$ cat src/rtl/gpio_arbiter_pkg.sv
// Shared definitions for the two-master GPIO Wishbone arbiter:
// FSM encoding, master index constants and the timeout counter width.
package gpio_arbiter_pkg;

   typedef enum logic {
      IDLE = 1'b0,
      BUSY = 1'b1
   } state_t;

   localparam logic M0 = 1'b0;
   localparam logic M1 = 1'b1;

   localparam int TMO_W = 16;

endpackage : gpio_arbiter_pkg

$ cat src/rtl/gpio_arbiter_if.sv
// Wishbone signal bundle between two masters, the arbiter and the GPIO slave.
// The arbiter uses the slave modport; the environment driving it uses master.
interface gpio_arbiter_if;

   logic [31:0] m0_wb_dat_i;
   logic        m0_wb_we_i;
   logic [3:0]  m0_wb_sel_i;
   logic        m0_wb_stb_i;
   logic [31:0] m0_wb_dat_o;
   logic        m0_wb_ack_o;
   logic        m0_wb_err_o;

   logic [31:0] m1_wb_dat_i;
   logic        m1_wb_we_i;
   logic [3:0]  m1_wb_sel_i;
   logic        m1_wb_stb_i;
   logic [31:0] m1_wb_dat_o;
   logic        m1_wb_ack_o;
   logic        m1_wb_err_o;

   logic [31:0] s_wb_dat_o;
   logic        s_wb_we_o;
   logic [3:0]  s_wb_sel_o;
   logic        s_wb_stb_o;
   logic [31:0] s_wb_dat_i;
   logic        s_wb_ack_i;

   modport slave (
      input  m0_wb_dat_i, m0_wb_we_i, m0_wb_sel_i, m0_wb_stb_i,
      output m0_wb_dat_o, m0_wb_ack_o, m0_wb_err_o,
      input  m1_wb_dat_i, m1_wb_we_i, m1_wb_sel_i, m1_wb_stb_i,
      output m1_wb_dat_o, m1_wb_ack_o, m1_wb_err_o,
      output s_wb_dat_o, s_wb_we_o, s_wb_sel_o, s_wb_stb_o,
      input  s_wb_dat_i, s_wb_ack_i
   );

   modport master (
      output m0_wb_dat_i, m0_wb_we_i, m0_wb_sel_i, m0_wb_stb_i,
      input  m0_wb_dat_o, m0_wb_ack_o, m0_wb_err_o,
      output m1_wb_dat_i, m1_wb_we_i, m1_wb_sel_i, m1_wb_stb_i,
      input  m1_wb_dat_o, m1_wb_ack_o, m1_wb_err_o,
      input  s_wb_dat_o, s_wb_we_o, s_wb_sel_o, s_wb_stb_o,
      output s_wb_dat_i, s_wb_ack_i
   );

endinterface : gpio_arbiter_if

$ cat src/rtl/gpio_rr_pick2.sv
// Two-way round-robin pick: a contested request goes to the master
// that was not granted last; a lone request is granted directly.
module gpio_rr_pick2
   import gpio_arbiter_pkg::*;
(
   input  logic [1:0] req,
   input  logic       last,
   output logic [1:0] gnt
);

   always_comb begin
      gnt = 2'b00;
      unique case (req)
         2'b01:   gnt = 2'b01;
         2'b10:   gnt = 2'b10;
         2'b11:   gnt = (last == M1) ? 2'b01 : 2'b10;
         default: gnt = 2'b00;
      endcase
   end

endmodule : gpio_rr_pick2

$ cat src/rtl/gpio_arbiter.sv
// Two-master to one-slave Wishbone arbiter for the GPIO block, IDLE/BUSY FSM.
// Optional ack timeout with error pulse enabled by macro GPIO_ARBITER_TIMEOUT_EN.
module gpio_arbiter
   import gpio_arbiter_pkg::*;
#(
   parameter int TIMEOUT_CYCLES = 255
) (
   input  logic            wb_clk_i,
   input  logic            wb_rst_ni,
   gpio_arbiter_if.slave   bus,
   output logic [1:0]      grant_o
);

   state_t     state_q, state_d;
   logic       owner_q, owner_d;
   logic       last_q, last_d;
   logic [1:0] req;
   logic [1:0] pick;
   logic       own_stb;
   logic       tmo_hit;

   assign req     = {bus.m1_wb_stb_i, bus.m0_wb_stb_i};
   assign own_stb = (owner_q == M1) ? bus.m1_wb_stb_i : bus.m0_wb_stb_i;

   gpio_rr_pick2 u_pick (
      .req  (req),
      .last (last_q),
      .gnt  (pick)
   );

`ifdef GPIO_ARBITER_TIMEOUT_EN
   logic [TMO_W-1:0] cnt_q;

   // Held at zero while idle so every BUSY period starts counting from 0.
   always_ff @(posedge wb_clk_i or negedge wb_rst_ni) begin
      if (!wb_rst_ni)            cnt_q <= '0;
      else if (state_q == IDLE)  cnt_q <= '0;
      else                       cnt_q <= cnt_q + 1'b1;
   end

   assign tmo_hit = (state_q == BUSY) && (cnt_q == TMO_W'(TIMEOUT_CYCLES))
                    && !bus.s_wb_ack_i;
`else
   logic unused_tmo_cfg;
   assign unused_tmo_cfg = ^TMO_W'(TIMEOUT_CYCLES);
   assign tmo_hit        = 1'b0;
`endif

   always_ff @(posedge wb_clk_i or negedge wb_rst_ni) begin
      if (!wb_rst_ni) begin
         state_q <= IDLE;
         owner_q <= M0;
         last_q  <= M1;
      end else begin
         state_q <= state_d;
         owner_q <= owner_d;
         last_q  <= last_d;
      end
   end

   always_comb begin
      state_d = state_q;
      owner_d = owner_q;
      last_d  = last_q;
      unique case (state_q)
         IDLE: begin
            if (pick != 2'b00) begin
               state_d = BUSY;
               owner_d = pick[M1];
            end
         end
         BUSY: begin
            // Completion, abort and timeout all release the slave the same way.
            if (bus.s_wb_ack_i || !own_stb || tmo_hit) begin
               state_d = IDLE;
               last_d  = owner_q;
            end
         end
         default: state_d = IDLE;
      endcase
   end

   always_comb begin
      grant_o         = 2'b00;
      bus.s_wb_stb_o  = 1'b0;
      bus.s_wb_we_o   = 1'b0;
      bus.s_wb_sel_o  = 4'b0000;
      bus.s_wb_dat_o  = 32'h0;
      bus.m0_wb_dat_o = 32'h0;
      bus.m0_wb_ack_o = 1'b0;
      bus.m0_wb_err_o = 1'b0;
      bus.m1_wb_dat_o = 32'h0;
      bus.m1_wb_ack_o = 1'b0;
      bus.m1_wb_err_o = 1'b0;
      if (state_q == BUSY) begin
         bus.s_wb_stb_o = own_stb;
         if (owner_q == M1) begin
            grant_o         = 2'b10;
            bus.s_wb_we_o   = bus.m1_wb_we_i;
            bus.s_wb_sel_o  = bus.m1_wb_sel_i;
            bus.s_wb_dat_o  = bus.m1_wb_dat_i;
            bus.m1_wb_dat_o = bus.s_wb_dat_i;
            bus.m1_wb_ack_o = bus.s_wb_ack_i;
            bus.m1_wb_err_o = tmo_hit;
         end else begin
            grant_o         = 2'b01;
            bus.s_wb_we_o   = bus.m0_wb_we_i;
            bus.s_wb_sel_o  = bus.m0_wb_sel_i;
            bus.s_wb_dat_o  = bus.m0_wb_dat_i;
            bus.m0_wb_dat_o = bus.s_wb_dat_i;
            bus.m0_wb_ack_o = bus.s_wb_ack_i;
            bus.m0_wb_err_o = tmo_hit;
         end
      end
   end

endmodule : gpio_arbiter
$ cat src/flat_wrapper.sv
// flat-port wrapper written by rule: the top's interface ports become plain ports
module gpio_arbiter_flat import gpio_arbiter_pkg::*;
#(
   parameter int TIMEOUT_CYCLES = 255
)
  (wb_clk_i, wb_rst_ni, grant_o, bus_m0_wb_dat_i, bus_m0_wb_we_i, bus_m0_wb_sel_i, bus_m0_wb_stb_i, bus_m0_wb_dat_o, bus_m0_wb_ack_o, bus_m0_wb_err_o, bus_m1_wb_dat_i, bus_m1_wb_we_i, bus_m1_wb_sel_i, bus_m1_wb_stb_i, bus_m1_wb_dat_o, bus_m1_wb_ack_o, bus_m1_wb_err_o, bus_s_wb_dat_o, bus_s_wb_we_o, bus_s_wb_sel_o, bus_s_wb_stb_o, bus_s_wb_dat_i, bus_s_wb_ack_i);
  gpio_arbiter_if bus_i ();
  input  logic wb_clk_i;
  input  logic wb_rst_ni;
  output logic [1:0] grant_o;
  input wire logic [$bits(bus_i.m0_wb_dat_i)-1:0] bus_m0_wb_dat_i;
  input wire logic [$bits(bus_i.m0_wb_we_i)-1:0] bus_m0_wb_we_i;
  input wire logic [$bits(bus_i.m0_wb_sel_i)-1:0] bus_m0_wb_sel_i;
  input wire logic [$bits(bus_i.m0_wb_stb_i)-1:0] bus_m0_wb_stb_i;
  output wire logic [$bits(bus_i.m0_wb_dat_o)-1:0] bus_m0_wb_dat_o;
  output wire logic [$bits(bus_i.m0_wb_ack_o)-1:0] bus_m0_wb_ack_o;
  output wire logic [$bits(bus_i.m0_wb_err_o)-1:0] bus_m0_wb_err_o;
  input wire logic [$bits(bus_i.m1_wb_dat_i)-1:0] bus_m1_wb_dat_i;
  input wire logic [$bits(bus_i.m1_wb_we_i)-1:0] bus_m1_wb_we_i;
  input wire logic [$bits(bus_i.m1_wb_sel_i)-1:0] bus_m1_wb_sel_i;
  input wire logic [$bits(bus_i.m1_wb_stb_i)-1:0] bus_m1_wb_stb_i;
  output wire logic [$bits(bus_i.m1_wb_dat_o)-1:0] bus_m1_wb_dat_o;
  output wire logic [$bits(bus_i.m1_wb_ack_o)-1:0] bus_m1_wb_ack_o;
  output wire logic [$bits(bus_i.m1_wb_err_o)-1:0] bus_m1_wb_err_o;
  output wire logic [$bits(bus_i.s_wb_dat_o)-1:0] bus_s_wb_dat_o;
  output wire logic [$bits(bus_i.s_wb_we_o)-1:0] bus_s_wb_we_o;
  output wire logic [$bits(bus_i.s_wb_sel_o)-1:0] bus_s_wb_sel_o;
  output wire logic [$bits(bus_i.s_wb_stb_o)-1:0] bus_s_wb_stb_o;
  input wire logic [$bits(bus_i.s_wb_dat_i)-1:0] bus_s_wb_dat_i;
  input wire logic [$bits(bus_i.s_wb_ack_i)-1:0] bus_s_wb_ack_i;
  assign bus_i.m0_wb_dat_i = bus_m0_wb_dat_i;
  assign bus_i.m0_wb_we_i = bus_m0_wb_we_i;
  assign bus_i.m0_wb_sel_i = bus_m0_wb_sel_i;
  assign bus_i.m0_wb_stb_i = bus_m0_wb_stb_i;
  assign bus_m0_wb_dat_o = bus_i.m0_wb_dat_o;
  assign bus_m0_wb_ack_o = bus_i.m0_wb_ack_o;
  assign bus_m0_wb_err_o = bus_i.m0_wb_err_o;
  assign bus_i.m1_wb_dat_i = bus_m1_wb_dat_i;
  assign bus_i.m1_wb_we_i = bus_m1_wb_we_i;
  assign bus_i.m1_wb_sel_i = bus_m1_wb_sel_i;
  assign bus_i.m1_wb_stb_i = bus_m1_wb_stb_i;
  assign bus_m1_wb_dat_o = bus_i.m1_wb_dat_o;
  assign bus_m1_wb_ack_o = bus_i.m1_wb_ack_o;
  assign bus_m1_wb_err_o = bus_i.m1_wb_err_o;
  assign bus_s_wb_dat_o = bus_i.s_wb_dat_o;
  assign bus_s_wb_we_o = bus_i.s_wb_we_o;
  assign bus_s_wb_sel_o = bus_i.s_wb_sel_o;
  assign bus_s_wb_stb_o = bus_i.s_wb_stb_o;
  assign bus_i.s_wb_dat_i = bus_s_wb_dat_i;
  assign bus_i.s_wb_ack_i = bus_s_wb_ack_i;
  gpio_arbiter #(.TIMEOUT_CYCLES(TIMEOUT_CYCLES)) u_core (.wb_clk_i(wb_clk_i), .wb_rst_ni(wb_rst_ni), .bus(bus_i), .grant_o(grant_o));
endmodule
$ cat config.mk
export PLATFORM = ihp-sg13g2
export DESIGN_NAME = gpio_arbiter_flat
export DESIGN_NICKNAME = d
export VERILOG_FILES = /design/src/rtl/gpio_arbiter_pkg.sv /design/src/rtl/gpio_arbiter_if.sv /design/src/rtl/gpio_rr_pick2.sv /design/src/rtl/gpio_arbiter.sv /design/src/flat_wrapper.sv
export SDC_FILE = /design/constraint.sdc
export NUM_CORES = 1
export LEC_CHECK = 0
export BUFFER_PORTS_ARGS = -buffer_cell sg13g2_buf_2
export CAP_MARGIN = 20
export CORE_MARGIN = 22
export CORE_UTILIZATION = 30
export CTS_CLUSTER_DIAMETER = 60
export DETAILED_ROUTE_END_ITERATION = 12
export PLACE_DENSITY_LB_ADDON = 0.05
export SLEW_MARGIN = 0
export SYNTH_ARGS = -nofsm -noshare
export SYNTH_HDL_FRONTEND = slang
export SYNTH_SLANG_ARGS = --single-unit
$ cat constraint.sdc
create_clock -name wb_clk_i -period 0.8 [get_ports wb_clk_i]
set_input_delay 0.08 -clock wb_clk_i [delete_from_list [all_inputs] [get_ports wb_clk_i]]
set_output_delay 0.08 -clock wb_clk_i [all_outputs]
set_load 0.1 [all_outputs]
==> flow_metrics.py, run 1 <==
metrics = {
    "run_status": {
        "status": "aborted with a tool error",
        "stop_stage": "detailed placement",
        "firstError": "[ERROR DPL-0038] Utilization greater than 100%, impossible to legalize",
    },
    "synthesis": {
        "netlist_top_cells_area": "and2_1, a21oi_1, nand2b_1",
        "ys_types": 15,
        "ys.flop_type": "dfrbpq_1",
        "synth_seq_cells": 3,
        "yosysTopAreaCell": "and2_1",
        "synth_top_cell_area_share_pct": 28.46,
        "yosysWarningCount": 1,
        "netlist_area_um2": 2136,
        "synthCells": 220,
        "avgSynthCellArea_um2": 9.707,
        "yosysSeqAreaShare_pct": 6.882,
    },
    "placed_design": {
        "gp_congestion": 0.6239,
        "port_buffers": 216,
    },
    "floorplan": {
        "start_util_pct": 30.57,
        "die_h_um": 128.4,
        "row_count": 22,
        "die_w_um": 128.4,
        "num_io_pins": 219,
    },
}
synthesized netlist by cell type, types with 2 or more instances:
cell	instances
o21ai_1	3
nor2_1	2
a21oi_1	42
nor2b_1	2
buf_2	2
buf_4	2
dfrbpq_1	3
nand2_1	37
buf_8	7
and2_1	67
buf_1	11
nand2b_1	39
metrics by stage:
step	setup TNS (ns)	cells	area, um^2	worst slack, ns	hold slack [ns]
3_3_place_gp	-2.345	454	8373	-0.05969	0.2582
2_1_floorplan	-6.111	221	2593	-0.09340	0.1616
kinds of logic after synthesis:
logic type,synth area share (%)
AO/OA/AOI/OAI,19.12
flip-flops,6.882
other,0.3398
AND/OR/NAND/NOR,59.64
buffers and inverters,14.02
==> run 2: changes to the inputs <==
Settings changed: CORE_UTILIZATION 30 to 20, CTS_CLUSTER_DIAMETER 60 to default, PLACE_DENSITY_LB_ADDON 0.05 to 0.15.
==> flow_metrics.py, run 2 <==
metrics = {
    "routing": {
        "routedWlPerCell_um": 35.35,
        "ant_nets": 0,
        "routed_wl_mm": 16.37,
        "drt-initial-drc-count": 85,
        "drc_errors": 0,
        "avgViaCountPerCell": 4.881,
        "dr.pass1.iters": 4,
        "num_vias": 2260,
    },
    "synthesis": {
        "yosysWarningCount": 1,
        "ys_types": 15,
        "yosysSeqAreaShare_pct": 6.882,
        "yosysMostFrequentCell": "and2_1",
        "avgSynthCellArea_um2": 9.707,
        "yosysTopAreaCell": "and2_1",
        "netlist_top_cells_area": "and2_1, a21oi_1, nand2b_1",
        "ys.flop_type": "dfrbpq_1",
        "synth_seq_cells": 3,
        "synth_commonest_cells": "and2_1, a21oi_1, nand2b_1, nand2_1, buf_1",
        "synthCells": 220,
        "synth_top_cell_area_share_pct": 28.46,
        "netlist_area_um2": 2136,
    },
    "timing": {
        "setup_viol": 106,
        "rsz0062_at_grt": "yes",
        "drv_fanout": 0,
        "layout_setup_ws_ns": -0.2301,
        "period_minus_slack_ns": 1.030,
        "max_freq_mhz": 970.8,
        "drv_slew": 0,
        "tightest_slew_ns": 0.1211,
        "hold_viol": 0,
        "timing.slew.headroom_pct": 95.17,
        "fin_skew_ns": 0.0001651,
        "period_share_pct": 128.8,
    },
    "floorplan": {
        "taps": 0,
        "num_io_pins": 219,
        "row_count": 27,
        "die_w_um": 147.3,
        "fp.dieArea_um2": 21710,
        "design.core.area_um2": 10530,
        "die_h_um": 147.3,
        "start_util_pct": 20.28,
    },
    "clock_network": {
        "cts.clk_slew.worst_paths_ns": 0.03,
        "clock_path_buffers": 2,
        "cts.sinks": 3,
        "cts_hold_repair.buffers": 0,
        "clk_latency_ns": 0.16,
        "tritoncts": "done",
        "cts_root_buf": "buf_4",
        "h-tree-depth": 1,
        "cts_buffers": 3,
    },
    "placed_design": {
        "gp_congestion": 0.6222,
        "port_buffers": 216,
        "hpwlAfterDp_mm": 14.75,
        "place_ws_ns": -0.1598,
        "place_inst": 453,
    },
    "pwr": {
        "p_sw_mw": 8.597,
        "comb_power_share_pct": 96.7,
        "share_clk_of_total_power_pct": 1.2,
        "power.density_nw_per_um2": 1930,
        "intPower_mw": 8.579,
        "vdd_drop_max_uv": 15150,
        "p_sw_share_pct": 50.05,
        "power_leakage_nw": 296.6,
        "p_seq_share_pct": 2.1,
    },
    "setup_path": {
        "worst-path-max-fanout": 7,
        "r2r_start": "u_core.owner_q",
        "max_stage_delay_ns": 0.23,
        "crit_arrival_ns": 0.95,
        "crit_chain": "and2_2, buf_2, and2_2, buf_16",
        "cp-startpoint": "u_core.owner_q",
        "cpMostUsedCell": "and2_2",
        "start_kind": "register",
        "endpoint_kind": "primary output",
        "crit_type": "register to primary output",
        "cp.required_ns": 0.72,
        "crit_slowest_cell": "dfrbpq_2",
        "rrSetupSlack_ns": 0,
    },
    "run_status": {
        "status": "finished with violations",
        "violations": "setup timing",
    },
    "final_layout": {
        "top_regs": "u_core.last_q: 1 flops, u_core.owner_q: 1 flops, u_core.state_q: 1 flops",
        "area_delta_synth_final_pct": 316.7,
        "nNetsFinal": 575,
        "drive_above_1_share_pct": 79.05,
        "most-common-layout-cells": "buf_2, buf_16, and2_2",
        "mostFrequentLayoutCell": "buf_2",
        "diodes": 0,
        "fin_util_pct": 84.48,
        "final_cells": 463,
    },
    "global_routing": {
        "grt.busiest_layer": "Metal2",
        "antenna_found_initial": 0,
        "use_metal2_pct": 26.21,
        "grt_use_metal4_pct": 0.1717,
        "grt_remaining_overflow": 0,
        "grt_pass1_vias": 2374,
        "grt_pass1_wl_mm": 21.99,
        "grt_max_degree": 9,
        "metal3_usage_pct": 14.35,
        "grt_usage_pct": 9.802,
    },
    "job": {
        "max-cap-violations": 0,
    },
    "worst_hold_path": {
        "min_path_type": "primary input to asynchronous set/reset pin",
    },
}
[run 2: cell counts after synthesis]
Identical to the previous run, type by type.
[run 2: worst max-delay path: cells and delay by family (launching register included)]
family,cells,cell delay [ns]
DFF,1,0.23
and+or+nand+nor,2,0.33
buffers and inverters,2,0.24
[run 2: final cells by class]
cell class | count | area, um^2
timing repair buffer | 260 | 6641
clock inverter | 1 | 5.443
fill | 354 | 1635
multi-input combinational | 193 | 2032
sequential | 3 | 150.6
tie | 2 | 14.52
inverter | 1 | 10.89
clock buffer | 3 | 43.55
[run 2: logic make-up (layout without fill, tap and decap cells)]
family | count (synthesis) | count (layout) | share of synthesized area (%)
buffers and inverters | 23 | 265 | 14.02
other | 1 | 2 | 0.3398
DFF | 3 | 3 | 6.882
AOI/OAI and AO/OA | 45 | 45 | 19.12
and+or+nand+nor | 148 | 148 | 59.64
[run 2: what timing repair did]
action,in CTS,in global routing
endpoints found under the setup margin,107,107
resized for setup,21,22
cloned,0,0
setup buffers,3,3
pin swaps,24,16
hold endpoints to repair,0,0
[run 2: stage by stage]
step | setup TNS (ns) | power [mW] | area [um^2] | hold slack (ns)
after CTS | -18.50 | 16.61 | 8653 | 0.1103
after global placement | -4.036 | 15.84 | 8433 | 0.2645
after floorplan | -6.111 | 8.416 | 2593 | 0.1616
after detailed placement | -7.829 | 16.04 | 8433 | 0.2678
after global routing | -24.10 | 17.59 | 8898 | 0.1070
final | -18.42 | 17.18 | 8898 | 0.1119
[run 2: routing by layer]
metal   wire length (um)  share of wire, %
Metal5                 0                 0
Metal4               250               1.5
Metal3              6668                41
Metal2              9450                58
[run 2: power groups by stage]
| stage | Sequential [mW] | Combinational [mW] | Clock, mW |
|---|---|---|---|
| 2_1_floorplan | 0.328 | 8.09 | 0 |
| 3_3_place_gp | 0.344 | 15.5 | 0 |
| 3_5_place_dp | 0.354 | 15.7 | 0 |
| 4_1_cts | 0.358 | 16.1 | 0.195 |
| 5_1_grt | 0.377 | 17.0 | 0.211 |
| 6_report | 0.367 | 16.6 | 0.199 |
[run 2: final timing paths]
check	end	cells after the start
min	u_core.state_q	1
max reg2reg	u_core.state_q	6
min reg2reg	u_core.last_q	2
max in group asynchronous	u_core.last_q	1
min in group wb_clk_i	u_core.state_q	2
max	bus_m1_wb_dat_o[15]	4
(Power assumes the default switching activity.)
==> run 3: changes to the inputs <==
Settings changed: SKIP_CTS_REPAIR_TIMING from default to 1.
==> flow_metrics.py, run 3 (synthesis results as in run 2) <==
metrics = {
    "run_status": {
        "status": "finished with violations",
        "violations": "setup timing",
    },
    "placed_design": {
        "port_buffers": 216,
        "place_area_um2": 8433,
        "place_ws_ns": -0.1598,
        "hpwlAfterDp_mm": 14.75,
        "gp_congestion": 0.6222,
        "place_inst": 453,
    },
    "routing": {
        "drc_errors": 0,
        "wl_metal4_um": 336,
        "routed_wl_mm": 16.35,
        "routedWlPerCell_um": 35.39,
        "dr.pass1.iters": 4,
        "drt-initial-drc-count": 92,
        "metal3_length_mm": 6.618,
        "wl_metal2_mm": 9.395,
        "num_vias": 2249,
        "avgViaCountPerCell": 4.868,
        "ant_nets": 0,
    },
    "timing": {
        "rsz0062_at_grt": "yes",
        "period_minus_slack_ns": 1.027,
        "drv_slew": 0,
        "period_share_pct": 128.4,
        "fin_skew_ns": 0.0005429,
        "timing.slew.headroom_pct": 93.41,
        "layout_setup_ws_ns": -0.2273,
        "max_freq_mhz": 973.5,
        "finalSetupTns_ns": -19.84,
        "worst_hold_slack_ns": 0.1135,
        "setup_viol": 106,
        "hold_viol": 0,
        "tightest_slew_ns": 0.1653,
        "drv_fanout": 0,
    },
    "setup_path": {
        "crit_slowest_cell": "dfrbpq_2",
        "start_kind": "register",
        "cpMostUsedCell": "and2_2",
        "crit_arrival_ns": 0.95,
        "max_stage_delay_ns": 0.23,
        "worst-path-max-fanout": 7,
        "crit_type": "register to primary output",
        "endpoint_kind": "primary output",
        "crit_chain": "and2_2, buf_2, and2_2, buf_16",
        "cp.required_ns": 0.72,
    },
    "final_layout": {
        "multiInputGateArea_um2": 2025,
        "design_area_um2": 8774,
        "most-common-layout-cells": "buf_2, buf_16, and2_2",
        "top_regs": "u_core.last_q: 1 flops, u_core.owner_q: 1 flops, u_core.state_q: 1 flops",
        "diodes": 0,
        "area_delta_synth_final_pct": 310.9,
        "drive_above_1_share_pct": 78.35,
        "regArea_um2": 150.6,
        "nNetsFinal": 574,
        "num-fill-cells": 373,
        "fin_util_pct": 83.31,
        "final_cells": 462,
        "mostFrequentLayoutCell": "buf_2",
    },
    "pwr": {
        "power.density_nw_per_um2": 1927,
        "vdd_drop_max_uv": 15150,
        "finalPower_mw": 16.91,
        "power_leakage_nw": 297.4,
    },
    "job": {
        "max-cap-violations": 0,
    },
    "floorplan": {
        "design.core.area_um2": 10530,
        "start_util_pct": 20.28,
        "num_io_pins": 219,
        "row_count": 27,
        "die_w_um": 147.3,
        "taps": 0,
        "fp.dieArea_um2": 21710,
        "die_h_um": 147.3,
    },
    "clock_network": {
        "clock_path_buffers": 2,
        "tritoncts": "done",
        "clk_latency_ns": 0.15,
        "cts.clk_slew.worst_paths_ns": 0.03,
        "h-tree-depth": 1,
        "cts_buffers": 3,
        "cts.sinks": 3,
        "cts_root_buf": "buf_4",
    },
    "global_routing": {
        "grt_remaining_overflow": 0,
        "grt_pass1_vias": 2301,
        "grt_usage_pct": 9.580,
        "antenna_found_initial": 0,
        "grt_pass1_wl_mm": 21.43,
        "grt_max_degree": 9,
    },
    "worst_hold_path": {
        "min_path_type": "primary input to asynchronous set/reset pin",
    },
}
## run 3: cell types whose count changed in the layout (fill, tap and decap cells not counted)
cell,delta
buf_16,-4
buf_8,+3
nand2_1,+2
nand2_2,-2
buf_1,+1
buf_2,-1
inv_2,+1
inv_4,-1
## run 3: cell type report
cell class | count | area share [%]
clock buffers | 3 | 0.4963
multi-input cells | 193 | 23.08
tie cells | 2 | 0.1654
flip-flops and latches | 3 | 1.716
inverters | 1 | 0.08271
repair buffers | 259 | 74.40
clock inverters | 1 | 0.06203
## run 3: power by group
group / switching (mW) / internal [mW]
Sequential: 0.0597 / 0.307
Combinational: 8.43 / 7.92
Clock: 0.0508 / 0.140
## run 3: metal layers
metal / part of all wire (%) / track usage [%]
Metal5: 0 / 0
Metal3: 40 / 14.22
Metal2: 57 / 25.35
Metal4: 2.1 / 0.1717
## run 3: worst paths after layout
| check | startpoint | to | slack [ns] | depth (start not counted) |
|---|---|---|---|---|
| setup reg to reg | u_core.owner_q | u_core.state_q | 0.02 | 6 |
| hold reg to reg | u_core.last_q | u_core.last_q | 0.32 | 2 |
| min in group wb_clk_i | bus_s_wb_ack_i | u_core.state_q | 0.12 | 2 |
| hold / removal | wb_rst_ni | u_core.state_q | 0.11 | 1 |
| max in group asynchronous | wb_rst_ni | u_core.last_q | 0.67 | 1 |
| setup / recovery | u_core.owner_q | bus_m1_wb_dat_o[15] | -0.23 | 4 |
## run 3: critical path: cells and delay by family (launching register included)
family / cells / cell delay, ns
buffers and inverters: 2 / 0.24
DFF: 1 / 0.23
and+or+nand+nor: 2 / 0.33
==> run 4: changes to the inputs <==
Settings changed: ABC_AREA from default to 1.
==> flow_metrics.py, run 4 <==
metrics = {
    "clock_network": {
        "cts_buffers": 3,
        "cts.clk_slew.worst_paths_ns": 0.03,
        "clk_latency_ns": 0.16,
        "clock_path_buffers": 2,
        "tritoncts": "done",
        "cts_root_buf": "buf_4",
        "cts.sinks": 3,
        "h-tree-depth": 1,
    },
    "final_layout": {
        "drive_above_1_share_pct": 69.31,
        "fin_util_pct": 92.03,
        "area_delta_synth_final_pct": 354.3,
        "most-common-layout-cells": "buf_2, buf_16, inv_1",
        "mostFrequentLayoutCell": "buf_2",
        "nNetsFinal": 617,
        "design_area_um2": 8943,
        "top_regs": "u_core.last_q: 1 flops, u_core.owner_q: 1 flops, u_core.state_q: 1 flops",
        "diodes": 0,
    },
    "floorplan": {
        "die_h_um": 143.2,
        "die_w_um": 143.2,
        "taps": 0,
        "start_util_pct": 20.26,
        "design.core.area_um2": 9718,
        "fp.dieArea_um2": 20510,
        "num_io_pins": 219,
        "row_count": 26,
    },
    "worst_hold_path": {
        "min_path_type": "primary input to asynchronous set/reset pin",
    },
    "routing": {
        "drc_errors": 0,
        "num_vias": 2510,
        "dr.pass1.iters": 4,
        "wl_metal2_mm": 9.255,
        "metal3_length_mm": 7.453,
        "avgViaCountPerCell": 4.970,
        "routed_wl_mm": 17.19,
        "ant_nets": 0,
        "drt-initial-drc-count": 113,
        "routedWlPerCell_um": 34.04,
        "wl_metal4_um": 441,
    },
    "setup_path": {
        "crit_slowest_cell": "dfrbpq_2",
        "crit_chain": "inv_2, nor2_2, buf_8, buf_1, nand2_1, o21ai_1, buf_16",
        "worst-path-max-fanout": 7,
        "endpoint_kind": "primary output",
        "r2r_start": "u_core.owner_q",
        "ff2ff_path_depth": 8,
        "crit_arrival_ns": 1.04,
        "start_kind": "register",
        "crit_type": "register to primary output",
        "cp.depth": 7,
        "cp.required_ns": 0.72,
        "crit_family": "buffers and inverters",
        "cp.buffers_inverters": 4,
        "max_stage_delay_ns": 0.20,
        "cp-startpoint": "u_core.state_q",
    },
    "global_routing": {
        "grt_remaining_overflow": 0,
        "antenna_found_initial": 0,
        "grt_max_degree": 9,
        "grt_pass1_vias": 2343,
        "grt_pass1_wl_mm": 20.25,
        "grt_usage_pct": 9.604,
    },
    "timing": {
        "fin_skew_ns": 0.003982,
        "rsz0062_at_grt": "yes",
        "finalSetupTns_ns": -25.52,
        "tightest_slew_ns": 0.2592,
        "hold_viol": 0,
        "worst_hold_slack_ns": 0.1062,
        "timing.slew.headroom_pct": 89.66,
        "max_freq_mhz": 893.7,
        "drv_slew": 0,
        "drv_fanout": 0,
        "setup_viol": 106,
        "period_minus_slack_ns": 1.119,
        "period_share_pct": 139.9,
        "layout_setup_ws_ns": -0.3189,
    },
    "pwr": {
        "power_leakage_nw": 253.7,
        "power.density_nw_per_um2": 1818,
        "vdd_drop_max_uv": 15580,
    },
    "synthesis": {
        "yosysSeqAreaShare_pct": 7.465,
        "synth_compound_area_share_pct": 19.35,
        "yosysMostFrequentCell": "inv_1",
        "netlist_top_cells_area": "nor2_1, inv_1, o21ai_1",
        "avgSynthCellArea_um2": 7.812,
        "yosysWarningCount": 1,
        "ys.flop_type": "dfrbpq_1",
        "synthCells": 252,
        "ys_types": 13,
        "muxShareOfSynthArea_pct": 0,
        "synth_commonest_cells": "inv_1, nor2_1, nand2_1, o21ai_1, buf_2",
        "synth_top_cell_area_share_pct": 24.33,
        "yosysTopAreaCell": "nor2_1",
        "synth_comb_area_leader": "simple AND/OR/NAND/NOR gates",
        "synth_xor_area_share_pct": 0,
        "netlist_area_um2": 1969,
        "synth_seq_cells": 3,
        "synthSimpleGateAreaFrac_pct": 42.30,
    },
    "placed_design": {
        "port_buffers": 216,
        "hpwlAfterDp_mm": 14.34,
        "place_area_um2": 8286,
        "gp_congestion": 0.6409,
    },
    "run_status": {
        "violations": "setup timing",
        "status": "finished with violations",
    },
    "job": {
        "max-cap-violations": 0,
    },
}
run 4: cell types whose count changed in the layout (fill, tap and decap cells not counted), sizes merged, moves of 9 or more:
cell / delta
nand2: +9
o21ai: +38
and2: -67
a21oi: -41
nand2b: -39
inv: +74
nor2: +64
run 4: per-stage QoR:
stage / instances / power, mW / setup slack, ns
3_3_place_gp: 491 / 14.68 / -0.1346
3_5_place_dp: 491 / 14.85 / -0.1776
5_1_grt: 505 / 16.60 / -0.3663
2_1_floorplan: 253 / 7.271 / -0.4557
6_report: 505 / 16.26 / -0.3189
4_1_cts: 495 / 15.06 / -0.3542
run 4: final cells by class:
type                       instances  area (um^2)
multi-input combinational        156         1524
clock inverter                     1        5.443
fill                             219        774.7
clock buffer                       3        43.55
timing repair buffer             265         6775
sequential                         3        150.6
tie                                2        14.52
inverter                          75        430.0
run 4: worst reg2reg max path, delay by kind of cell, from the launching register on:
kind          cells  stage delay (ns)
buf+inv           2             0.17
flops             1             0.20
simple gates      6             0.29
run 4: kinds of logic (layout without fill, tap and decap cells):
| logic type | after synthesis | count (layout) |
|---|---|---|
| AOI/OAI and AO/OA | 42 | 42 |
| and+or+nand+nor | 114 | 114 |
| other | 1 | 2 |
| DFF | 3 | 3 |
| buffers and inverters | 92 | 344 |
run 4: path summary, 6_finish.rpt:
kind,endpoint,slack (ns)
max,bus_s_wb_dat_o[15],-0.32
min,u_core.owner_q,0.11
max reg2reg,u_core.last_q,0
min reg2reg,u_core.last_q,0.34
max in group asynchronous,u_core.state_q,0.67
min in group wb_clk_i,u_core.owner_q,0.17
run 4: metal layers:
layer,share of wire [%],track usage [%]
Metal2,54,24.05
Metal3,43,15.29
Metal4,2.6,0.04683
Metal5,0.23,0.1073
run 4: where the power goes:
part	switching, mW	internal [mW]
logic	8.24	7.46
clock network	0.0672	0.140
registers	0.0436	0.308
